### config.mk
export PLATFORM = ihp-sg13g2
export DESIGN_NAME = video_timing_prog
export DESIGN_NICKNAME = d
export VERILOG_FILES = /design/src/rtl/video_timing_prog.sv
export SDC_FILE = /design/constraint.sdc
export NUM_CORES = 1
export LEC_CHECK = 0
export BUFFER_PORTS_ARGS = -buffer_cell sg13g2_buf_1
export CELL_PAD_IN_SITES_DETAIL_PLACEMENT = 1
export CELL_PAD_IN_SITES_GLOBAL_PLACEMENT = 1
export CORE_MARGIN = 20
export CORE_UTILIZATION = 45
export DETAILED_ROUTE_END_ITERATION = 10
export MAX_ROUTING_LAYER = Metal4
export PLACE_DENSITY_LB_ADDON = 0.1
export REMOVE_ABC_BUFFERS = 1
export SLEW_MARGIN = 30
export SYNTH_ARGS = -nofsm -noshare
export SYNTH_HDL_FRONTEND = slang
export SYNTH_SLANG_ARGS = --single-unit
### constraint.sdc
create_clock -name clk -period 1.4 [get_ports clk]
set_input_delay 0.28 -clock clk [delete_from_list [all_inputs] [get_ports clk]]
set_output_delay 0.28 -clock clk [all_outputs]
set_load 0.005 [all_outputs]
### src/rtl/video_timing_prog.sv
// Programmable video timing generator with double-buffered timing registers.
// Writes land in a shadow bank; the whole bank is copied to the active bank
// on the last pixel of a frame, so a frame is always drawn with one timing.
module video_timing_prog #(
    parameter int unsigned CW           = 10,
    parameter int unsigned H_ACTIVE     = 704,
    parameter int unsigned H_SYNC_START = 746,
    parameter int unsigned H_SYNC_END   = 854,
    parameter int unsigned H_TOTAL_M1   = 909,
    parameter int unsigned V_ACTIVE     = 480,
    parameter int unsigned V_SYNC_START = 490,
    parameter int unsigned V_SYNC_END   = 492,
    parameter int unsigned V_TOTAL_M1   = 524,
    parameter bit          HSYNC_POL    = 1'b0,
    parameter bit          VSYNC_POL    = 1'b0
) (
    input  logic          clk,
    input  logic          reset,
    input  logic          cfg_wr,
    input  logic [2:0]    cfg_addr,
    input  logic [CW-1:0] cfg_wrdata,
    output logic          cfg_pending,
    output logic [CW-1:0] hpos,
    output logic [CW-1:0] vpos,
    output logic          hsync,
    output logic          vsync,
    output logic          hblank,
    output logic          vblank,
    output logic          blank,
    output logic          hlast,
    output logic          vlast,
    output logic          vnext,
    output logic          vnewframe
);

    // Register index map, shared by the shadow and active banks.
    localparam int unsigned R_H_ACTIVE = 0;
    localparam int unsigned R_HS_START = 1;
    localparam int unsigned R_HS_END   = 2;
    localparam int unsigned R_H_TOTAL  = 3;
    localparam int unsigned R_V_ACTIVE = 4;
    localparam int unsigned R_VS_START = 5;
    localparam int unsigned R_VS_END   = 6;
    localparam int unsigned R_V_TOTAL  = 7;

    localparam logic [CW-1:0] RST_VAL [8] = '{
        CW'(H_ACTIVE), CW'(H_SYNC_START), CW'(H_SYNC_END), CW'(H_TOTAL_M1),
        CW'(V_ACTIVE), CW'(V_SYNC_START), CW'(V_SYNC_END), CW'(V_TOTAL_M1)
    };

    logic [CW-1:0] hcnt_q, hcnt_d;
    logic [CW-1:0] vcnt_q, vcnt_d;
    logic [CW-1:0] act_q [8];
    logic [CW-1:0] act_d [8];
    logic [CW-1:0] shd_q [8];
    logic [CW-1:0] shd_d [8];
    logic          pending_q, pending_d;
    logic          vnewframe_q, vnewframe_d;
    logic          hs_on, vs_on, apply;

    // Zero-latency decode of counters against the active bank.
    always_comb begin
        hlast  = (hcnt_q == act_q[R_H_TOTAL]);
        vlast  = hlast && (vcnt_q == act_q[R_V_TOTAL]);
        hblank = (hcnt_q >= act_q[R_H_ACTIVE]);
        vblank = (vcnt_q >= act_q[R_V_ACTIVE]);
        blank  = hblank | vblank;
        vnext  = vcnt_q[0] & hlast;
        // Half-open windows; an empty or inverted window never fires.
        hs_on  = (act_q[R_HS_START] < act_q[R_HS_END]) &&
                 (hcnt_q >= act_q[R_HS_START]) && (hcnt_q < act_q[R_HS_END]);
        vs_on  = (act_q[R_VS_START] < act_q[R_VS_END]) &&
                 (vcnt_q >= act_q[R_VS_START]) && (vcnt_q < act_q[R_VS_END]);
        hsync  = HSYNC_POL ? hs_on : ~hs_on;
        vsync  = VSYNC_POL ? vs_on : ~vs_on;
        hpos        = hcnt_q;
        vpos        = vcnt_q;
        cfg_pending = pending_q;
        vnewframe   = vnewframe_q;
    end

    // Next-state: counters, shadow writes and the end-of-frame bank copy.
    always_comb begin
        hcnt_d      = hlast ? '0 : hcnt_q + 1'b1;
        vcnt_d      = vlast ? '0 : (hlast ? vcnt_q + 1'b1 : vcnt_q);
        vnewframe_d = hlast && (vcnt_q == act_q[R_V_ACTIVE]);
        apply       = vlast & pending_q;
        shd_d       = shd_q;
        act_d       = act_q;
        pending_d   = pending_q;
        // Active bank copies the shadow as it stood before any same-cycle write.
        if (apply) begin
            act_d     = shd_q;
            pending_d = 1'b0;
        end
        // A write in the apply cycle keeps pending set so it lands next frame.
        if (cfg_wr) begin
            shd_d[cfg_addr] = cfg_wrdata;
            pending_d       = 1'b1;
        end
    end

    // State registers; reset restores the parameter timing and drops pending writes.
    always_ff @(posedge clk) begin
        if (reset) begin
            hcnt_q      <= '0;
            vcnt_q      <= '0;
            pending_q   <= 1'b0;
            vnewframe_q <= 1'b0;
            for (int i = 0; i < 8; i++) begin
                act_q[i] <= RST_VAL[i];
                shd_q[i] <= RST_VAL[i];
            end
        end else begin
            hcnt_q      <= hcnt_d;
            vcnt_q      <= vcnt_d;
            pending_q   <= pending_d;
            vnewframe_q <= vnewframe_d;
            for (int i = 0; i < 8; i++) begin
                act_q[i] <= act_d[i];
                shd_q[i] <= shd_d[i];
            end
        end
    end

endmodule

==> metrics.txt, run 1 <==
Post-Syn Area 0.01698 mm^2; CP Data Arrival Time 2.04 ns; synth unique cells 31; worst hold path class primary input to register; cells on worst reg2reg path 14; Post-DP HPWL 29610 um; commonest cells after routing, fill and taps aside buf_1, tiehi, dfrbpq_1; global route overflow 0; dpl ws -0.2571 ns; violated checks fanout limit, setup timing; IO buf count 45; design area 0.02368 mm^2; Critical Path Sink Type register; r2r startpoint hpos[2]; Final Cycle Share 129.5%; CTS tree built; Post-Route WL 45660 um; max-cap violation count 0; fillers 2274; max-fanout violation count 1; # DRC 0; cell count of the worst hold path 3; power per cell area 525.2 mW/mm^2; placed instance area 0.01931 mm^2; Core Region 0.03665 mm^2; Via density 5.752; commonest non-fill, non-tap cell in the layout buf_1; CTS buffer count 49; flops & latches, synth 182; Starting Density 46.34%; hold path startpoint cfg_wr; Hold Path End cfg_pending; first-pass GRT wire length 65220 um; drt first pass iters 5; cells after synthesis 1034; total track usage 14.44%; WS Path Type register to register; sequential fraction of the synthesis area 52.50%; WHS 0.1208 ns; reg-to-reg endpoint act_q[21]; CTS clk-pin slew, worst paths 0.03 ns; Setup TNS -32.86 ns; Post-CTS Hold Fix Bufs 0; Setup WS post-layout -0.4129 ns; CTS H-tree depth 5; Area Overhead vs Synth 39.44%; routed vias 8479; final net count 1482; Slew Limit Fails 0; Worst-Skew Late Latency 0.38 ns; CP startpoint kind register; vias in the first global route 8876; Chip Width 234.3 um; initial antenna violation count 0; die area 0.05488 mm^2; routed length per instance 30.97 um; share of post-route cells with drive strength above 1 24.76%; number of synthesis warnings 1; FMAX 551.6 MHz; Tap Count 0; initial drt markers 467; Final ANT Viol Nets 0; final count of negative-setup-slack endpoints 110; Syn Area/Cell 16.42 um^2; fin cells 1474; peak supply drop 17510 uV; Max Root-Sink Buffers 3; Synth Flop Type dfrbpq_1; Ports 46; Slew @ Worst Pin 0.3443 ns; Worst Setup SP hpos[2]; Post-Place Cells 1362; RSZ-0062 raised after global routing true; clock root buffer buf_8; Slew Limit Headroom 86.27%; P_leak 836.2 nW; status finished, violations left; worst path required time 1.63 ns; final RePlAce weighted congestion 0.5892; Hold Fails Final Rpt 0; largest net degree at the start of global routing 17; fin crit period 1.813 ns; n_diodes 0; Storage cell area 0.008941 mm^2; Multi-input gate area 0.007956 mm^2; FP Rows 50; Die Ht 234.3 um; Clock Sinks 182; Clock Skew 0.01030 ns; setup slack, reg-to-reg -0.41 ns; Max FO, Critical Path 4
layer usage:
layer,track usage (%),wire length (um)
Metal4,0.1281,1374
Metal3,15.88,18920
Metal2,26.89,25370
Metal5,-,0
worst max-delay path, cell delays in order, from the launching register on:
cell and delay, ns:
dfrbpq_2 0.20, buf_2 0.08, xnor2_1 0.12, nand4_1 0.14, buf_2 0.12, nor3_2 0.13
buf_1 0.11, buf_1 0.07, buf_2 0.08, and3_2 0.20, buf_8 0.11, buf_16 0.08
buf_16 0.07, nor3_2 0.03, nor2_1 0.12
final cells by class:
type | count | area share, %
Clock buffer | 49 | 6.352
Clock inverter | 10 | 0.2299
Inverter | 29 | 0.7432
Multi-Input combinational cell | 732 | 33.60
Sequential cell | 182 | 37.76
Tie cell | 182 | 5.578
Timing Repair Buffer | 290 | 15.74
cells in the mapped netlist (2+ instances only):
master | instances | area, um^2
xor2_1 | 7 | 101.6
a22oi_1 | 4 | 43.39
buf_16 | 2 | 90.72
or2_1 | 43 | 390.1
a21o_1 | 2 | 25.40
nand2_1 | 172 | 1248
and4_1 | 2 | 29.03
buf_2 | 15 | 136.1
xnor2_1 | 37 | 537.1
a221oi_1 | 16 | 232.2
inv_1 | 29 | 157.9
mux2_1 | 34 | 616.9
nand4_1 | 11 | 119.8
nor3_1 | 88 | 798.3
nand3_1 | 11 | 99.79
buf_1 | 50 | 362.9
nor4_1 | 7 | 76.20
a21oi_1 | 96 | 870.9
dfrbpq_1 | 182 | 8916
nor2b_1 | 25 | 226.8
o21ai_1 | 40 | 362.9
buf_8 | 9 | 212.3
buf_4 | 14 | 203.2
nand2b_1 | 47 | 426.4
nor2_1 | 82 | 595.1
and2_1 | 4 | 36.29
cells by family (layout without fill, tap and decap cells):
family / after synthesis / count (layout) / share of synthesized area [%]
mux: 34 / 34 / 3.633
buf+inv: 119 / 378 / 6.848
flops: 182 / 182 / 52.50
xor+xnor: 44 / 44 / 3.761
simple gates: 496 / 496 / 24.18
other cells: 1 / 182 / 0.04274
compound gates: 158 / 158 / 9.038
registers in the layout, summed over array words and instances, names as in the netlist:
name / flops
shd_q: 80
vpos: 10
cfg_pending: 1
act_q: 80
hpos: 10
vnewframe: 1
stage by stage:
step                      power, mW  util, %
after global routing          12.71    64.61
after global placement        7.210    52.70
after detailed placement      7.217    52.70
final                         12.44    64.61
after CTS                     12.36    63.61
after floorplan               7.014        -
repair_timing:
item / 4_1_cts / 5_1_grt
setup endpoints to repair: 103 / 110
setup buffers: 73 / 25
resized for setup: 302 / 47
pin swaps: 107 / 25
how the worst max path moves through the flow:
stage	end	slack, ns	cells past startpoint
2_1_floorplan	act_q[12]	-1.59	6
3_3_place_gp	act_q[73]	-0.14	9
3_5_place_dp	act_q[39]	-0.26	8
4_1_cts	blank	-0.45	9
5_1_grt	blank	-0.54	8
6_report	act_q[21]	-0.41	14
where the power goes:
group / internal (mW) / total [mW] / switching, mW
logic: 0.131 / 0.416 / 0.285
registers: 6.79 / 6.82 / 0.0311
clock network: 3.42 / 5.20 / 1.79
Power figures use the tool's default switching activity.
==> inputs of run 2 (changes only) <==
--- a/config.mk
+++ b/config.mk
@@ -5,13 +5,12 @@
 export SDC_FILE = /design/constraint.sdc
 export NUM_CORES = 1
 export LEC_CHECK = 0
-export BUFFER_PORTS_ARGS = -buffer_cell sg13g2_buf_1
 export CELL_PAD_IN_SITES_DETAIL_PLACEMENT = 1
 export CELL_PAD_IN_SITES_GLOBAL_PLACEMENT = 1
 export CORE_MARGIN = 20
 export CORE_UTILIZATION = 45
 export DETAILED_ROUTE_END_ITERATION = 10
-export MAX_ROUTING_LAYER = Metal4
+export DONT_BUFFER_PORTS = 1
 export PLACE_DENSITY_LB_ADDON = 0.1
 export REMOVE_ABC_BUFFERS = 1
 export SLEW_MARGIN = 30
==> run 2 against run 1 <==
Effect of this change: the run ends with hold timing, fanout limit, setup timing unresolved; final area shrank 3.4%; global-route usage fell by 4.6 points; worst setup slack worse by 0.035 ns; total power is 1.5% lower.
==> metrics.txt, run 2 (synthesized netlist as in run 1, its figures left out) <==
global route overflow 0 (unchanged); CP startpoint kind register; Die Ht 234.3 um (unchanged); IO buf count 0 (-100%); status finished, violations left; Post-DP HPWL 27500 um (-7.1%); Chip Width 234.3 um (unchanged); Max Root-Sink Buffers 3 (unchanged); Worst-Skew Late Latency 0.37 ns (about the same); commonest cells after routing, fill and taps aside tiehi, dfrbpq_1, nand2_1; violated checks hold timing, fanout limit, setup timing; worst hold path class primary input to register; max-fanout violation count 1 (unchanged); fin crit period 1.848 ns (+0.03492 ns); initial antenna violation count 0 (unchanged); RSZ-0062 raised after global routing true; Tap Count 0 (unchanged); final RePlAce weighted congestion 0.4765 (-19%); initial drt markers 407 (-13%); Critical Path Sink Type primary output; drt first pass iters 5 (unchanged); # DRC 0 (unchanged); die area 0.05488 mm^2 (unchanged); CP Cell Sequence xnor2_1 > nand4_1 > buf_2 > nor3_2 > buf_2 > buf_8 > and2_2 > buf_2; WHS -0.01405 ns (-0.1349 ns); worst path required time 1.12 ns (-0.51 ns); P_leak 889.7 nW (+6.4%); Ports 46 (unchanged); commonest non-fill, non-tap cell in the layout tiehi; Max FO, Critical Path 2 (-2); routed length per instance 30.63 um (-1.1%); Hold Fails Final Rpt 17 (+17); Final Cycle Share 132.0% (+2.5 points); Starting Density 46.34% (unchanged); FP Rows 50 (unchanged); CTS H-tree depth 5 (unchanged); Slew @ Worst Pin 0.3021 ns (-0.04219 ns); peak supply drop 12120 uV (-31%); vias in the first global route 8409 (-5.3%); max-cap violation count 0 (unchanged); total track usage 9.881% (-4.6 points); share of post-route cells with drive strength above 1 23.14% (-1.6 points); Final ANT Viol Nets 0 (unchanged); largest net degree at the start of global routing 207 (+190); clock root buffer buf_8; Post-Route WL 42360 um (-7.2%); post-layout util 62.40% (-2.2 points); CP Data Arrival Time 1.57 ns (-0.47 ns); Core Region 0.03665 mm^2 (unchanged); Slew Limit Headroom 87.95% (+1.7 points); Crit path largest cell delay 0.20 ns (about the same); crit-path most repeated cell buf_2; CTS buffer count 49 (unchanged); CTS tree built; Area Overhead vs Synth 34.67%; WP buf/inv 4 (-4); critical path's slowest cell dfrbpq_1; Slew Limit Fails 0 (unchanged); Tot Pwr 12.25 mW (-1.5%); fillers 2283 (+0.40%); Setup WS post-layout -0.4478 ns (-0.03492 ns); final net count 1391 (-6.1%); first-pass GRT wire length 61800 um (-5.2%); Via density 5.745 (-0.12%); dpl ws -0.3573 ns (-0.1002 ns); Clock Sinks 182 (unchanged); n_diodes 0 (unchanged); Top Family by Delay on Critical Path buffers and inverters; FMAX 541.2 MHz (-1.9%); routed vias 7946 (-6.3%); Clock Skew 0.006589 ns (-0.003713 ns); power per cell area 535.6 mW/mm^2 (+2.0%); final count of negative-setup-slack endpoints 99 (-10%); top flop regs act_q: 80 flops, shd_q: 80 flops; CTS clk-pin slew, worst paths 0.03 ns (about the same); WS Path Type register to primary output
run 2: power by group:
part	internal [mW]	total (mW)	switching, mW
Clock	3.41	5.17	1.76
Combinational	0.101	0.255	0.154
Sequential	6.79	6.82	0.0295
run 2: cell type report:
type	count	area, um^2	share of cell area (%)
Timing Repair Buffer	199	3126	13.67
Inverter	29	190.5	0.8330
Clock inverter	10	54.43	0.2380
Tie cell	182	1321	5.775
Clock buffer	49	1504	6.577
Multi-Input combinational cell	732	7731	33.80
Sequential cell	182	8943	39.10
run 2: what timing repair did:
action	4_1_cts	5_1_grt
gates cloned	0	0
pin swaps	83	29
resized for setup	272	50
setup buffers	32	33
endpoints found under the hold margin	0	3
hold buffers	0	3
setup endpoints to repair	103	103
run 2: per-stage QoR:
stage          setup TNS [ns]  area [um^2]  cells
4_1_cts                -17.65        22340   1356
2_1_floorplan         -125.09        17290   1125
5_1_grt                -38.56        22870   1383
6_report               -27.86        22870   1383
3_3_place_gp           -20.25        18650   1265
3_5_place_dp           -20.22        18660   1266
run 2: worst paths after layout:
kind | startpoint | to | slack (ns) | cells past startpoint
setup / recovery | act_q[47] | vlast | -0.45 | 8
setup reg to reg | act_q[45] | act_q[45] | -0.41 | 20
hold reg to reg | shd_q[55] | shd_q[55] | 0.29 | 2
hold / removal | reset | shd_q[0] | -0.01 | 1
run 2: metal layers:
metal	track usage [%]	wire length, um
Metal2	24.92	23390
Metal4	0.02402	784
Metal3	15.60	18180
Metal5	0	0
